[src/rtl/traceback_walker.sv]
// traceback_walker
// Control stage of the traceback datapath. Starting from cell (len_a, len_b),
// it reads one direction word per move from the direction memory. On the first
// row or column it uses a forced arrow instead of reading memory. It sends one
// {en_traceB, symbol} step per move to the processing stage, until it reaches
// cell (0,0). Each move takes 3 cycles: READ -> WAIT -> EMIT.

module traceback_walker #(
    parameter int N      = 128,
    parameter int IDX_W  = $clog2(N + 1),
    parameter int STEP_W = $clog2(2 * N + 1)
) (
    input  logic              clk,
    input  logic              rst,
    input  logic              start,
    input  logic [IDX_W-1:0]  len_a,
    input  logic [IDX_W-1:0]  len_b,
    output logic              dir_rd_en,
    output logic [IDX_W-1:0]  dir_addr_i,
    output logic [IDX_W-1:0]  dir_addr_j,
    input  logic [2:0]        dir_data,
    output logic [IDX_W-1:0]  seqA_addr,
    output logic [IDX_W-1:0]  seqB_addr,
    output logic              en_traceB,
    output logic [2:0]        symbol,
    output logic              busy,
    output logic              done,
    output logic              err,
    output logic [STEP_W-1:0] step_count
);

    localparam logic [2:0] S_IDLE = 3'd0;
    localparam logic [2:0] S_READ = 3'd1;
    localparam logic [2:0] S_WAIT = 3'd2;
    localparam logic [2:0] S_EMIT = 3'd3;
    localparam logic [2:0] S_DONE = 3'd4;

    localparam logic [2:0] ARROW_DIAG = 3'b001;
    localparam logic [2:0] ARROW_UP   = 3'b010;
    localparam logic [2:0] ARROW_LEFT = 3'b100;

    logic [2:0]        state_q, state_d;
    logic [IDX_W-1:0]  i_q, i_d;
    logic [IDX_W-1:0]  j_q, j_d;
    logic [STEP_W-1:0] step_q, step_d;
    logic              en_q, en_d;
    logic [2:0]        sym_q, sym_d;
    logic              busy_q, busy_d;
    logic              done_q, done_d;
    logic              err_q, err_d;

    // Arrow for the current cell. A move at a boundary is forced, so the
    // memory word is only used when both indices are non-zero.
    logic [2:0] wait_arrow;
    logic       arrow_legal;
    logic [IDX_W-1:0] i_next, j_next;

    // Select the arrow for this cell and check it. Also compute the indices after the move.
    always_comb begin
        if (i_q == '0) begin
            wait_arrow = ARROW_LEFT;
        end else if (j_q == '0) begin
            wait_arrow = ARROW_UP;
        end else begin
            wait_arrow = dir_data;
        end
        arrow_legal = (wait_arrow == ARROW_DIAG) || (wait_arrow == ARROW_UP) ||
                      (wait_arrow == ARROW_LEFT);
        // In EMIT, sym_q holds the arrow of the move in progress.
        i_next = (sym_q == ARROW_DIAG || sym_q == ARROW_UP)   ? i_q - IDX_W'(1) : i_q;
        j_next = (sym_q == ARROW_DIAG || sym_q == ARROW_LEFT) ? j_q - IDX_W'(1) : j_q;
    end

    // Next-state logic for the walk FSM and its datapath registers.
    always_comb begin
        // NOTE: every signal gets a default here before the case statement,
        // so no path leaves one unassigned. An unassigned path would infer a latch.
        state_d = state_q;
        i_d     = i_q;
        j_d     = j_q;
        step_d  = step_q;
        busy_d  = busy_q;
        done_d  = done_q;
        err_d   = err_q;
        en_d    = 1'b0;
        sym_d   = 3'b000;

        case (state_q)
            S_IDLE, S_DONE: begin
                if (start) begin
                    i_d    = len_a;
                    j_d    = len_b;
                    step_d = '0;
                    err_d  = 1'b0;
                    if (len_a == '0 && len_b == '0) begin
                        state_d = S_DONE;
                        done_d  = 1'b1;
                        busy_d  = 1'b0;
                    end else begin
                        state_d = S_READ;
                        done_d  = 1'b0;
                        busy_d  = 1'b1;
                    end
                end
            end
            S_READ: begin
                state_d = S_WAIT;
            end
            S_WAIT: begin
                if (!arrow_legal) begin
                    err_d   = 1'b1;
                    done_d  = 1'b1;
                    busy_d  = 1'b0;
                    state_d = S_DONE;
                end else begin
                    // Register the step now, so EMIT presents it straight from flops.
                    en_d    = 1'b1;
                    sym_d   = wait_arrow;
                    state_d = S_EMIT;
                end
            end
            S_EMIT: begin
                step_d = step_q + STEP_W'(1);
                i_d    = i_next;
                j_d    = j_next;
                if (i_next == '0 && j_next == '0) begin
                    state_d = S_DONE;
                    done_d  = 1'b1;
                    busy_d  = 1'b0;
                end else begin
                    state_d = S_READ;
                end
            end
            default: begin
                state_d = S_IDLE;
            end
        endcase
    end

    // State and output registers; asynchronous reset returns to IDLE with every output cleared.
    always_ff @(posedge clk or posedge rst) begin
        if (rst) begin
            state_q <= S_IDLE;
            i_q     <= '0;
            j_q     <= '0;
            step_q  <= '0;
            en_q    <= 1'b0;
            sym_q   <= 3'b000;
            busy_q  <= 1'b0;
            done_q  <= 1'b0;
            err_q   <= 1'b0;
        end else begin
            // NOTE: registers use non-blocking assignments. Every flop then
            // samples the values from before the edge, whatever order the statements are in.
            state_q <= state_d;
            i_q     <= i_d;
            j_q     <= j_d;
            step_q  <= step_d;
            en_q    <= en_d;
            sym_q   <= sym_d;
            busy_q  <= busy_d;
            done_q  <= done_d;
            err_q   <= err_d;
        end
    end

    // Memory interfaces. The sequence addresses follow the current cell in
    // every state, so ROM data is ready by EMIT.
    assign dir_rd_en  = (state_q == S_READ) && (i_q != '0) && (j_q != '0);
    assign dir_addr_i = i_q;
    assign dir_addr_j = j_q;
    assign seqA_addr  = (i_q == '0) ? '0 : i_q - IDX_W'(1);
    assign seqB_addr  = (j_q == '0) ? '0 : j_q - IDX_W'(1);

    assign en_traceB  = en_q;
    assign symbol     = sym_q;
    assign busy       = busy_q;
    assign done       = done_q;
    assign err        = err_q;
    assign step_count = step_q;

endmodule
[config.mk]
export PLATFORM = asap7
export DESIGN_NAME = traceback_walker
export DESIGN_NICKNAME = d
export VERILOG_FILES = /design/src/rtl/traceback_walker.sv
export SDC_FILE = /design/constraint.sdc
export NUM_CORES = 1
export LEC_CHECK = 0
export BUFFER_PORTS_ARGS = -buffer_cell BUFx2_ASAP7_75t_R
export CORE_MARGIN = 3
export CORE_UTILIZATION = 35
export CORNER = BC
export DETAILED_ROUTE_END_ITERATION = 10
export HOLD_SLACK_MARGIN = 8.0
export SYNTH_ARGS = -nofsm -noshare
export SYNTH_HDL_FRONTEND = slang
export SYNTH_SLANG_ARGS = --single-unit
[constraint.sdc]
# times in ps, capacitances in fF
create_clock -name clk -period 240 [get_ports clk]
set_input_delay 24 -clock clk [delete_from_list [all_inputs] [get_ports clk]]
set_output_delay 24 -clock clk [all_outputs]
set_load 2 [all_outputs]
==> results.json, run 1 <==
{
  "grt_use_total": 0.0501,
  "initial_core_util": 0.361,
  "ir_worst_vdd_uv": 10700,
  "die_x_um": 16.3,
  "cpMaxStageDelayCell": "DFFASRHQNx1",
  "slew_headroom": 0.647,
  "clock.fmax_ghz": 4.14,
  "h-tree-depth": 2,
  "gp_congestion": 0.574,
  "yosysTopAreaCell": "DFFASRHQNx1",
  "p_per_area_mw_per_mm2": 35300,
  "cp.arrival_ps": 268,
  "skew_ps": 4.05,
  "synth_area_leaders": "DFFASRHQNx1, AO21x1, XNOR2x2",
  "io_buffers": 70,
  "r2r_cells": 7,
  "power.leakage_nw": 27.9,
  "path_cells": "AND5x2, BUFx3, AND5x2, XNOR2x2, OR5x1, OR4x1, AOI22x1",
  "worstSetupStartpointType": "register",
  "grt-ovfl-total": 0,
  "yosysWarnings": 1,
  "cts_buffer_depth": 2,
  "status": "finished, violations left",
  "drt_wl_total_um": 1130,
  "p_comb_frac": 0.699,
  "io_pins": 71,
  "clkPwrFrac": 0.089,
  "clk_latency_ps": 40,
  "worstPathMaxFanout": 5,
  "crit_family": "simple AND/OR/NAND/NOR gates",
  "crit_cells": 7,
  "wire_per_inst_um": 2.23,
  "fill_cells": 584,
  "p_sw_mw": 0.769,
  "ys_ff_latch": 35,
  "yosysSeqAreaShare": 0.360,
  "total_power_mw": 1.79,
  "synth.avg_cell_area_um2": 0.131,
  "final_max_slew_viol_count": 0,
  "tns_ps": -1.42,
  "end_kind": "register",
  "syn_inst": 282,
  "rsz0062_at_grt": "true",
  "drtPass1Iterations": 4,
  "dp.cells": 472,
  "nNetsFinal": 454,
  "p_int_mw": 1.02,
  "grt_pass1_vias": 3074,
  "die_h_um": 16.3,
  "finalSetupViolCount": 2,
  "ys_types": 36,
  "std_cell_rows": 37,
  "area_growth_pct": 37.3,
  "cts-buffers-inserted": 5,
  "drc_errors": 0,
  "core-area_um2": 102,
  "via_per_inst": 6.56,
  "worstSetupPathType": "register to register",
  "hp-class": "input pin to async pin",
  "path_common_cell": "AND5x2",
  "final_cells": 507,
  "n_antenna_cell": 0,
  "cts_tree": "done",
  "worstReg2RegEnd": "state_q[2]$_DFFE_PP0P_",
  "power_frac_seq": 0.212,
  "worst_pin_slew_ps": 113,
  "cp_slowest_stage_delay_ps": 50,
  "synthArstFlopShare": 1.00,
  "max_cap_violations": 0,
  "syn-cell-area_um2": 36.8,
  "netlist.area_leader.share": 0.360,
  "fin_crit_ps": 241,
  "layout-drive-gt1-share": 0.464,
  "synthFlopType": "DFFASRHQNx1",
  "rrSetupSlack_ps": -1,
  "netSwitchingFraction": 0.430,
  "dieArea_um2": 264,
  "required_ps": 267,
  "clockRootBuffer": "BUFx2",
  "vias": 3324,
  "violations": "negative setup slack",
  "fin_area_um2": 50.6,
  "drtIter0Drc": 59,
  "crit_buf_inv": 1,
  "hold_viol": 0,
  "grt_pass1_wl_um": 1680,
  "dp_hpwl_um": 911,
  "rr_startpoint": "dir_addr_j[2]$_DFFE_PP0P_",
  "finalWorstSetupSlack_ps": -1.38,
  "fin_crit_sh": 1.01,
  "clock_sinks": 35,
  "clk_pin_slew_ps": 28,
  "placedInstanceArea_um2": 46.9,
  "ant_nets": 0,
  "grt_start_max_net_pins": 36
}
-- metrics by stage --
| step | worst slack, ps | hold WS (ps) | util |
|---|---|---|---|
| 3_3_place_gp | 10.9 | 38.1 | 0.460 |
| 3_5_place_dp | 8.98 | 38.4 | 0.460 |
| 5_1_grt | -6.43 | 8.41 | 0.496 |
| 6_report | -1.38 | 9.55 | 0.496 |
| 2_1_floorplan | 1.03 | 23.6 | - |
| 4_1_cts | -2.27 | 8.28 | 0.489 |
-- Yosys cell counts, types with 5 or more instances --
library cell	instances
INVx1	42
DFFASRHQNx1	35
AO21x1	34
AND3x1	19
NOR2x1	17
AND2x2	13
XNOR2x2	12
AO32x1	11
BUFx2	10
NAND2x1	9
OA21x2	9
OAI21x1	8
OR2x2	7
AOI21x1	6
OR3x1	6
AND4x2	5
-- tightest hold or removal path, delay by kind of cell --
family	cells	cell delay [ps]
buffers and inverters	4	54
-- registers in the layout, summed over array words and instances (netlist names) --
| register | count |
|---|---|
| en_traceB | 1 |
| dir_addr_i | 8 |
| state_q | 3 |
| busy | 1 |
| done | 1 |
| step_count | 9 |
| err | 1 |
| symbol | 3 |
| dir_addr_j | 8 |
-- worst max-delay path by stage --
stage                                         to                       from
after floorplan           state_q[2]$_DFFE_PP0P_  dir_addr_j[0]$_DFFE_PP0P_
after global placement    state_q[2]$_DFFE_PP0P_        symbol[0]$_DFF_PP0_
after detailed placement  state_q[2]$_DFFE_PP0P_        symbol[0]$_DFF_PP0_
after CTS                           seqA_addr[5]  dir_addr_i[0]$_DFFE_PP0P_
after global routing                seqB_addr[0]  dir_addr_j[2]$_DFFE_PP0P_
final                     state_q[2]$_DFFE_PP0P_  dir_addr_j[2]$_DFFE_PP0P_
-- layout make-up --
class,count,area (um2),share of cell area
Clock buffer,7,0.773,0.0153
Sequential cell,35,13.3,0.262
Clock inverter,1,0.0729,0.00144
Tap cell,74,2.16,0.0427
Tie cell,35,1.53,0.0303
Timing Repair Buffer,123,9.90,0.196
Inverter,42,1.84,0.0363
Multi-Input combinational cell,190,21.0,0.416
-- power groups by stage --
stage	Clock, mW	Combinational (mW)	Sequential (mW)
5_1_grt	0.165	1.31	0.384
6_report	0.159	1.25	0.378
3_3_place_gp	0	1.17	0.390
3_5_place_dp	0	1.17	0.390
2_1_floorplan	0	0.828	0.384
4_1_cts	0.159	1.24	0.378
-- metal layers --
layer / global-route usage / wire [um]
M5: 0.0207 / 75
M3: 0.0991 / 530
M7: 0 / 0
M6: 0 / 0
M4: 0.0250 / 127
M2: 0.0994 / 396
-- what timing repair did --
action                                 CTS  global route
cloned                                   0             0
setup endpoints to repair               11            17
endpoints found under the hold margin   13            15
pin swaps                                7             2
setup buffers                            9             1
hold buffers                            12             5
gates resized for setup                 11             3
-- logic make-up (layout without fill, tap and decap cells) --
| family | after synthesis | after routing | share of synthesized area |
|---|---|---|---|
| and+or+nand+nor | 94 | 94 | 0.250 |
| AOI/OAI and AO/OA | 81 | 81 | 0.240 |
| buffers and inverters | 56 | 173 | 0.0832 |
| DFF | 35 | 35 | 0.360 |
| xor gates and xnor gates | 15 | 15 | 0.0653 |
| other | 1 | 35 | 0.00119 |
-- cells in the final DEF (no fill, tap or decap), types with 5 or more instances in the layout --
cell type / instances
AND2x2: 13
AND3x1: 17
AND4x2: 5
AO21x1: 34
AO32x1: 11
AOI21x1: 6
BUFx2: 90
BUFx3: 31
BUFx6f: 6
DFFASRHQNx1: 35
INVx1: 42
NAND2x1: 7
NOR2x1: 16
OA21x2: 9
OAI21x1: 8
OR2x2: 7
OR3x1: 6
TIEHIx1: 35
XNOR2x2: 12
Power figures use the tool's default switching activity.
==> run 2, diff against run 1 <==
- ABC_AREA: default -> 1
==> run 2 against run 1 <==
Effect of this change:
- the flow now finishes without violations
- sequential cell count did not move
- cell area rose by 11%
- combinational power rose by 25%
- area after synthesis rose by 11%
- sequential share of layout area fell by 2.6 points
- critical path type is now register to primary output
- largest power group unchanged
==> results.json, run 2 <==
{
  "clock.fmax_ghz": 4.26,
  "synth_area_leaders": "DFFASRHQNx1, NOR2x1, OAI21x1",
  "tns_ps": 0,
  "wl_m4_um": 128,
  "ys_ff_latch": 35,
  "ir_worst_vdd_uv": 15500,
  "final_cell_mix": "BUFx2, INVx1, BUFx3, DFFASRHQNx1, TIEHIx1",
  "worstSetupPathType": "register to primary output",
  "grt_use_total": 0.0471,
  "vias": 3527,
  "synthTopCellsByCount": "INVx1, NOR2x1, DFFASRHQNx1, NAND2x1, OAI21x1",
  "wire_per_inst_um": 1.93,
  "clockRootBuffer": "BUFx4",
  "area_growth_pct": 37.7,
  "clock_sinks": 35,
  "seqCellArea_um2": 13.3,
  "io_pins": 71,
  "placedInstanceArea_um2": 52.3,
  "synth_most_common_cell": "INVx1",
  "largest_reg_flops": 9,
  "dp_hpwl_um": 935,
  "drc_errors": 0,
  "grt-ovfl-total": 0,
  "worst_pin_slew_ps": 88.1,
  "std_cell_rows": 39,
  "r2r_cells": 12,
  "hp-class": "input pin to register",
  "wl_m2_um": 414,
  "fin_area_um2": 56.0,
  "grt_pass1_wl_um": 1710,
  "synth_xor_area_frac": 0.0434,
  "cts_tree": "done",
  "clk_pin_slew_ps": 20,
  "netlist.area_leader.share": 0.326,
  "worstPathMaxFanout": 8,
  "slew_headroom": 0.725,
  "max_cap_violations": 0,
  "dr_wl_m3_um": 511,
  "status": "completed",
  "synthArstFlopShare": 1.00,
  "io_buffers": 70,
  "utilization": 0.495,
  "finalSetupViolCount": 0,
  "via_per_inst": 6.09,
  "rsz0062_at_grt": "true",
  "multi_input_area_um2": 23.6,
  "skew_ps": 3.59,
  "yosysSeqAreaShare": 0.326,
  "synth-compound-area-share": 0.231,
  "drtPass1Iterations": 4,
  "worstSetupStartpointType": "register",
  "ant_nets": 0,
  "hold_viol": 0,
  "syn_inst": 327,
  "cp.arrival_ps": 211,
  "synthFlopType": "DFFASRHQNx1",
  "clk_latency_ps": 43,
  "grt_pass1_vias": 3285,
  "yosysWarnings": 1,
  "cts-buffers-inserted": 5,
  "yosysTopAreaCell": "DFFASRHQNx1",
  "layout-drive-gt1-share": 0.421,
  "h-tree-depth": 2,
  "gp_congestion": 0.533,
  "core-area_um2": 113,
  "drt_wl_total_um": 1120,
  "drtIter0Drc": 85,
  "whs_ps": 8.58,
  "fill_cells": 640,
  "p_per_area_mw_per_mm2": 36900,
  "dieArea_um2": 282,
  "synthAdderAreaFrac": 0,
  "synth_comb_area_leader": "simple AND/OR/NAND/NOR gates",
  "hold_depth": 3,
  "syn-cell-area_um2": 40.7,
  "n_antenna_cell": 0,
  "fin_crit_ps": 235,
  "fin_crit_sh": 0.978,
  "ys_types": 32,
  "dr.max_layer_used": "M5",
  "total_power_mw": 2.07,
  "end_kind": "primary output",
  "final_max_slew_viol_count": 0,
  "cts_buffer_depth": 2,
  "synthSimpleGateAreaFrac": 0.299,
  "die_h_um": 16.8,
  "power.leakage_nw": 31.7,
  "nNetsFinal": 522,
  "synth.avg_cell_area_um2": 0.124,
  "grt_start_max_net_pins": 36,
  "initial_core_util": 0.360,
  "final_common_cell": "BUFx2",
  "die_x_um": 16.8,
  "required_ps": 216
}
[run 2: power breakdown]
| part | total (mW) | switching, mW | internal, mW |
|---|---|---|---|
| logic | 1.56 | 0.839 | 0.716 |
| registers | 0.369 | 0.0700 | 0.299 |
| clock network | 0.142 | 0.0853 | 0.0570 |
| total | 2.07 | 0.994 | 1.07 |
[run 2: area by class of cell]
cell class                 instances  area share
clock buffer                       5     0.00911
clock inverter                     3     0.00416
inverter                          63      0.0521
multi-input combinational        216       0.422
sequential                        35       0.237
tap                               78      0.0406
tie                               35      0.0273
timing repair buffer             144       0.208
[run 2: worst max-delay path, stage by stage (launching register included)]
cell and delay (ps):
DFFASRHQNx1 56, INVx3 12, NOR2x2 11, NAND2x2 14, NOR2x2 12, INVx4 10, BUFx6f 15, AND3x1 19
BUFx3 14
[run 2: what timing repair did]
item                                   CTS  global route
setup endpoints to repair               11            17
hold buffers                            18             1
pin swaps                                5            20
cloned                                   0             0
resized for setup                        1            11
endpoints found under the hold margin   20             1
setup buffers                            5             7
[run 2: cell families (layout without fill, tap and decap cells)]
kind of cell / after synthesis / in the layout
AND/OR/NAND/NOR: 122 / 122
AO/OA/AOI/OAI: 83 / 83
buffers and inverters: 75 / 215
flip-flops: 35 / 35
XOR/XNOR: 11 / 11
other: 1 / 35
[run 2: worst paths after layout]
| check | startpoint | endpoint | slack (ps) |
|---|---|---|---|
| hold reg to reg | done$_DFFE_PP0P_ | done$_DFFE_PP0P_ | 39 |
| hold / removal | len_b[0] | dir_addr_j[0]$_DFFE_PP0P_ | 9 |
| max in group asynchronous | rst | dir_addr_j[5]$_DFFE_PP0P_ | 199 |
| setup reg to reg | dir_addr_j[1]$_DFFE_PP0P_ | busy$_DFFE_PP0P_ | 7 |
| setup / recovery | dir_addr_i[2]$_DFFE_PP0P_ | dir_rd_en | 5 |
| min in group asynchronous | rst | step_count[4]$_DFFE_PP0P_ | 16 |
[run 2: per-stage QoR]
stage / setup slack, ps / instances
floorplan: -10.3 / 361
finish: 5.28 / 579
CTS: 0.284 / 571
detailed placement: -0.489 / 540
global placement: 3.80 / 540
global route: -1.92 / 579
[run 2: routing by layer]
layer,track usage,vias up
M1,-,1376
M2,0.0987,1922
M3,0.0888,191
M4,0.0242,38
M5,0.0192,0
M6,0,0
M7,0,-
==> run 3, diff against run 2 <==
- CORE_ASPECT_RATIO: default -> 1.2
==> run 3 against run 2 <==
Effect of this change:
- fmax fell by 0.35%
- utilization grew 1.7 points
- combinational power hardly changed
- clock skew is 0.86 ps lower
- largest power group unchanged
- total power up 2.6%
- clock power up 24%
- register-to-register slack worse by 2 ps
- sequential cell count unchanged
- die area up 0.20%
==> results.json, run 3 (same netlist as run 2, synthesis figures left out) <==
{
  "wire_per_inst_um": 1.95,
  "fin_crit_sh": 0.981,
  "cp_slowest_stage_delay_ps": 50,
  "cp.arrival_ps": 212,
  "gp_congestion": 0.540,
  "final_max_slew_viol_count": 0,
  "total_power_mw": 2.12,
  "cts_tree": "done",
  "fin_crit_ps": 236,
  "rsz0062_at_grt": "true",
  "worstSetupStartpointType": "register",
  "finalWorstSetupSlack_ps": 4.45,
  "pre_cts_ws_ps": 0.714,
  "p_per_area_mw_per_mm2": 37400,
  "hold_depth": 3,
  "n_antenna_cell": 0,
  "hold_viol": 0,
  "drtIter0Drc": 67,
  "hp-class": "input pin to register",
  "h-tree-depth": 2,
  "die_h_um": 17.8,
  "worstPathMaxFanout": 5,
  "required_ps": 216,
  "io_buffers": 70,
  "grt_start_max_net_pins": 36,
  "slew_headroom": 0.747,
  "grt_pass1_wl_um": 1740,
  "io_pins": 71,
  "utilization": 0.512,
  "die_x_um": 15.8,
  "dp_hpwl_um": 963,
  "final_cell_mix": "BUFx2, BUFx3, INVx1",
  "drt_wl_total_um": 1150,
  "max_cap_violations": 0,
  "worstSetupPathType": "register to primary output",
  "clk_pin_slew_ps": 17,
  "ir_worst_vdd_uv": 11500,
  "grt_use_total": 0.0482,
  "worst_pin_slew_ps": 81.1,
  "grt-ovfl-total": 0,
  "ant_nets": 0,
  "skew_ps": 2.73,
  "critPathLaunch": "dir_addr_j[3]$_DFFE_PP0P_",
  "vias": 3473,
  "std_cell_rows": 42,
  "final_common_cell": "BUFx2",
  "crit_family": "simple AND/OR/NAND/NOR gates",
  "r2r_cells": 12,
  "layout-drive-gt1-share": 0.424,
  "area_growth_pct": 39.4,
  "cts_buffer_depth": 2,
  "grt_pass1_vias": 3297,
  "largest_reg_flops": 9,
  "clockRootBuffer": "BUFx4",
  "crit_buf_inv": 3,
  "end_kind": "primary output",
  "nNetsFinal": 526,
  "fin_area_um2": 56.7,
  "power.leakage_nw": 32.6,
  "status": "completed",
  "cpMaxStageDelayCell": "DFFASRHQNx1",
  "dieArea_um2": 282,
  "finalSetupViolCount": 0,
  "drtPass1Iterations": 3,
  "rr_startpoint": "symbol[2]$_DFF_PP0_",
  "core-area_um2": 111,
  "placedInstanceArea_um2": 52.5,
  "drc_errors": 0,
  "initial_core_util": 0.367,
  "clock_sinks": 35,
  "clock.fmax_ghz": 4.25,
  "cts-buffers-inserted": 5,
  "clk_latency_ps": 42,
  "via_per_inst": 5.90,
  "path_cells": "NAND2x2, NOR2x2, NAND2x2, NOR2x2, INVx4, BUFx6f, AND3x1, BUFx3",
  "hp-start": "len_a[4]",
  "crit_cells": 8
}
## run 3: per-layer routing
metal  part of all wire  GRT usage  routed length [um]  vias up
M1                    -          -                   -     1384
M2                 0.35     0.0962                 403     1859
M3                 0.48     0.0965                 554      181
M4                 0.12     0.0263                 140       49
M5                0.044     0.0157                  51        0
M6                    0          0                   0        0
M7                    0          0                   0        -
## run 3: power breakdown
group | internal (mW) | switching [mW]
clock | 0.0986 | 0.0772
combinational | 0.728 | 0.845
sequential | 0.299 | 0.0720
total | 1.13 | 0.994
## run 3: cell type report
type                       count  area, um2
inverter                      63       2.92
tie                           35       1.53
fill                         654       54.1
clock buffer                   7      0.919
tap                           84       2.45
timing repair buffer         148       12.0
clock inverter                 1     0.0729
sequential                    35       13.3
multi-input combinational    216       23.6
## run 3: stage by stage
stage	setup TNS, ps	hold slack [ps]	instances
after floorplan	-26.1	28.6	361
after global placement	0	38.8	547
after detailed placement	0	38.9	547
after CTS	0	8.34	575
after global routing	-6.74	8.49	589
final	0	8.85	589
## run 3: path summary, 6_finish.rpt
check | end | slack (ps)
max in group asynchronous | dir_addr_j[3]$_DFFE_PP0P_ | 201
worst min register to register | done$_DFFE_PP0P_ | 39
worst min-delay path | dir_addr_i[4]$_DFFE_PP0P_ | 9
min in group asynchronous | step_count[1]$_DFFE_PP0P_ | 20
worst max-delay path | dir_rd_en | 4
worst max register to register | state_q[2]$_DFFE_PP0P_ | 5
## run 3: repair_timing
item                       in CTS  in global routing
hold endpoints to repair       21                  1
hold buffers                   16                  1
setup endpoints to repair       6                 12
setup buffers                   4                 13
pin swaps                       5                 15
gates resized for setup         1                 13
## run 3: worst reg2reg max path, stage delays in order (launching register included)
cell	delay, ps
DFFASRHQNx1	47
XOR2x2	33
NAND2x2	10
BUFx6f	16
NOR2x1	9
XOR2x2	29
NOR2x2	11
NAND2x1	10
NOR2x1	10
NAND2x1	15
NOR2x1	11
OAI21x1	16
OAI21x1	11
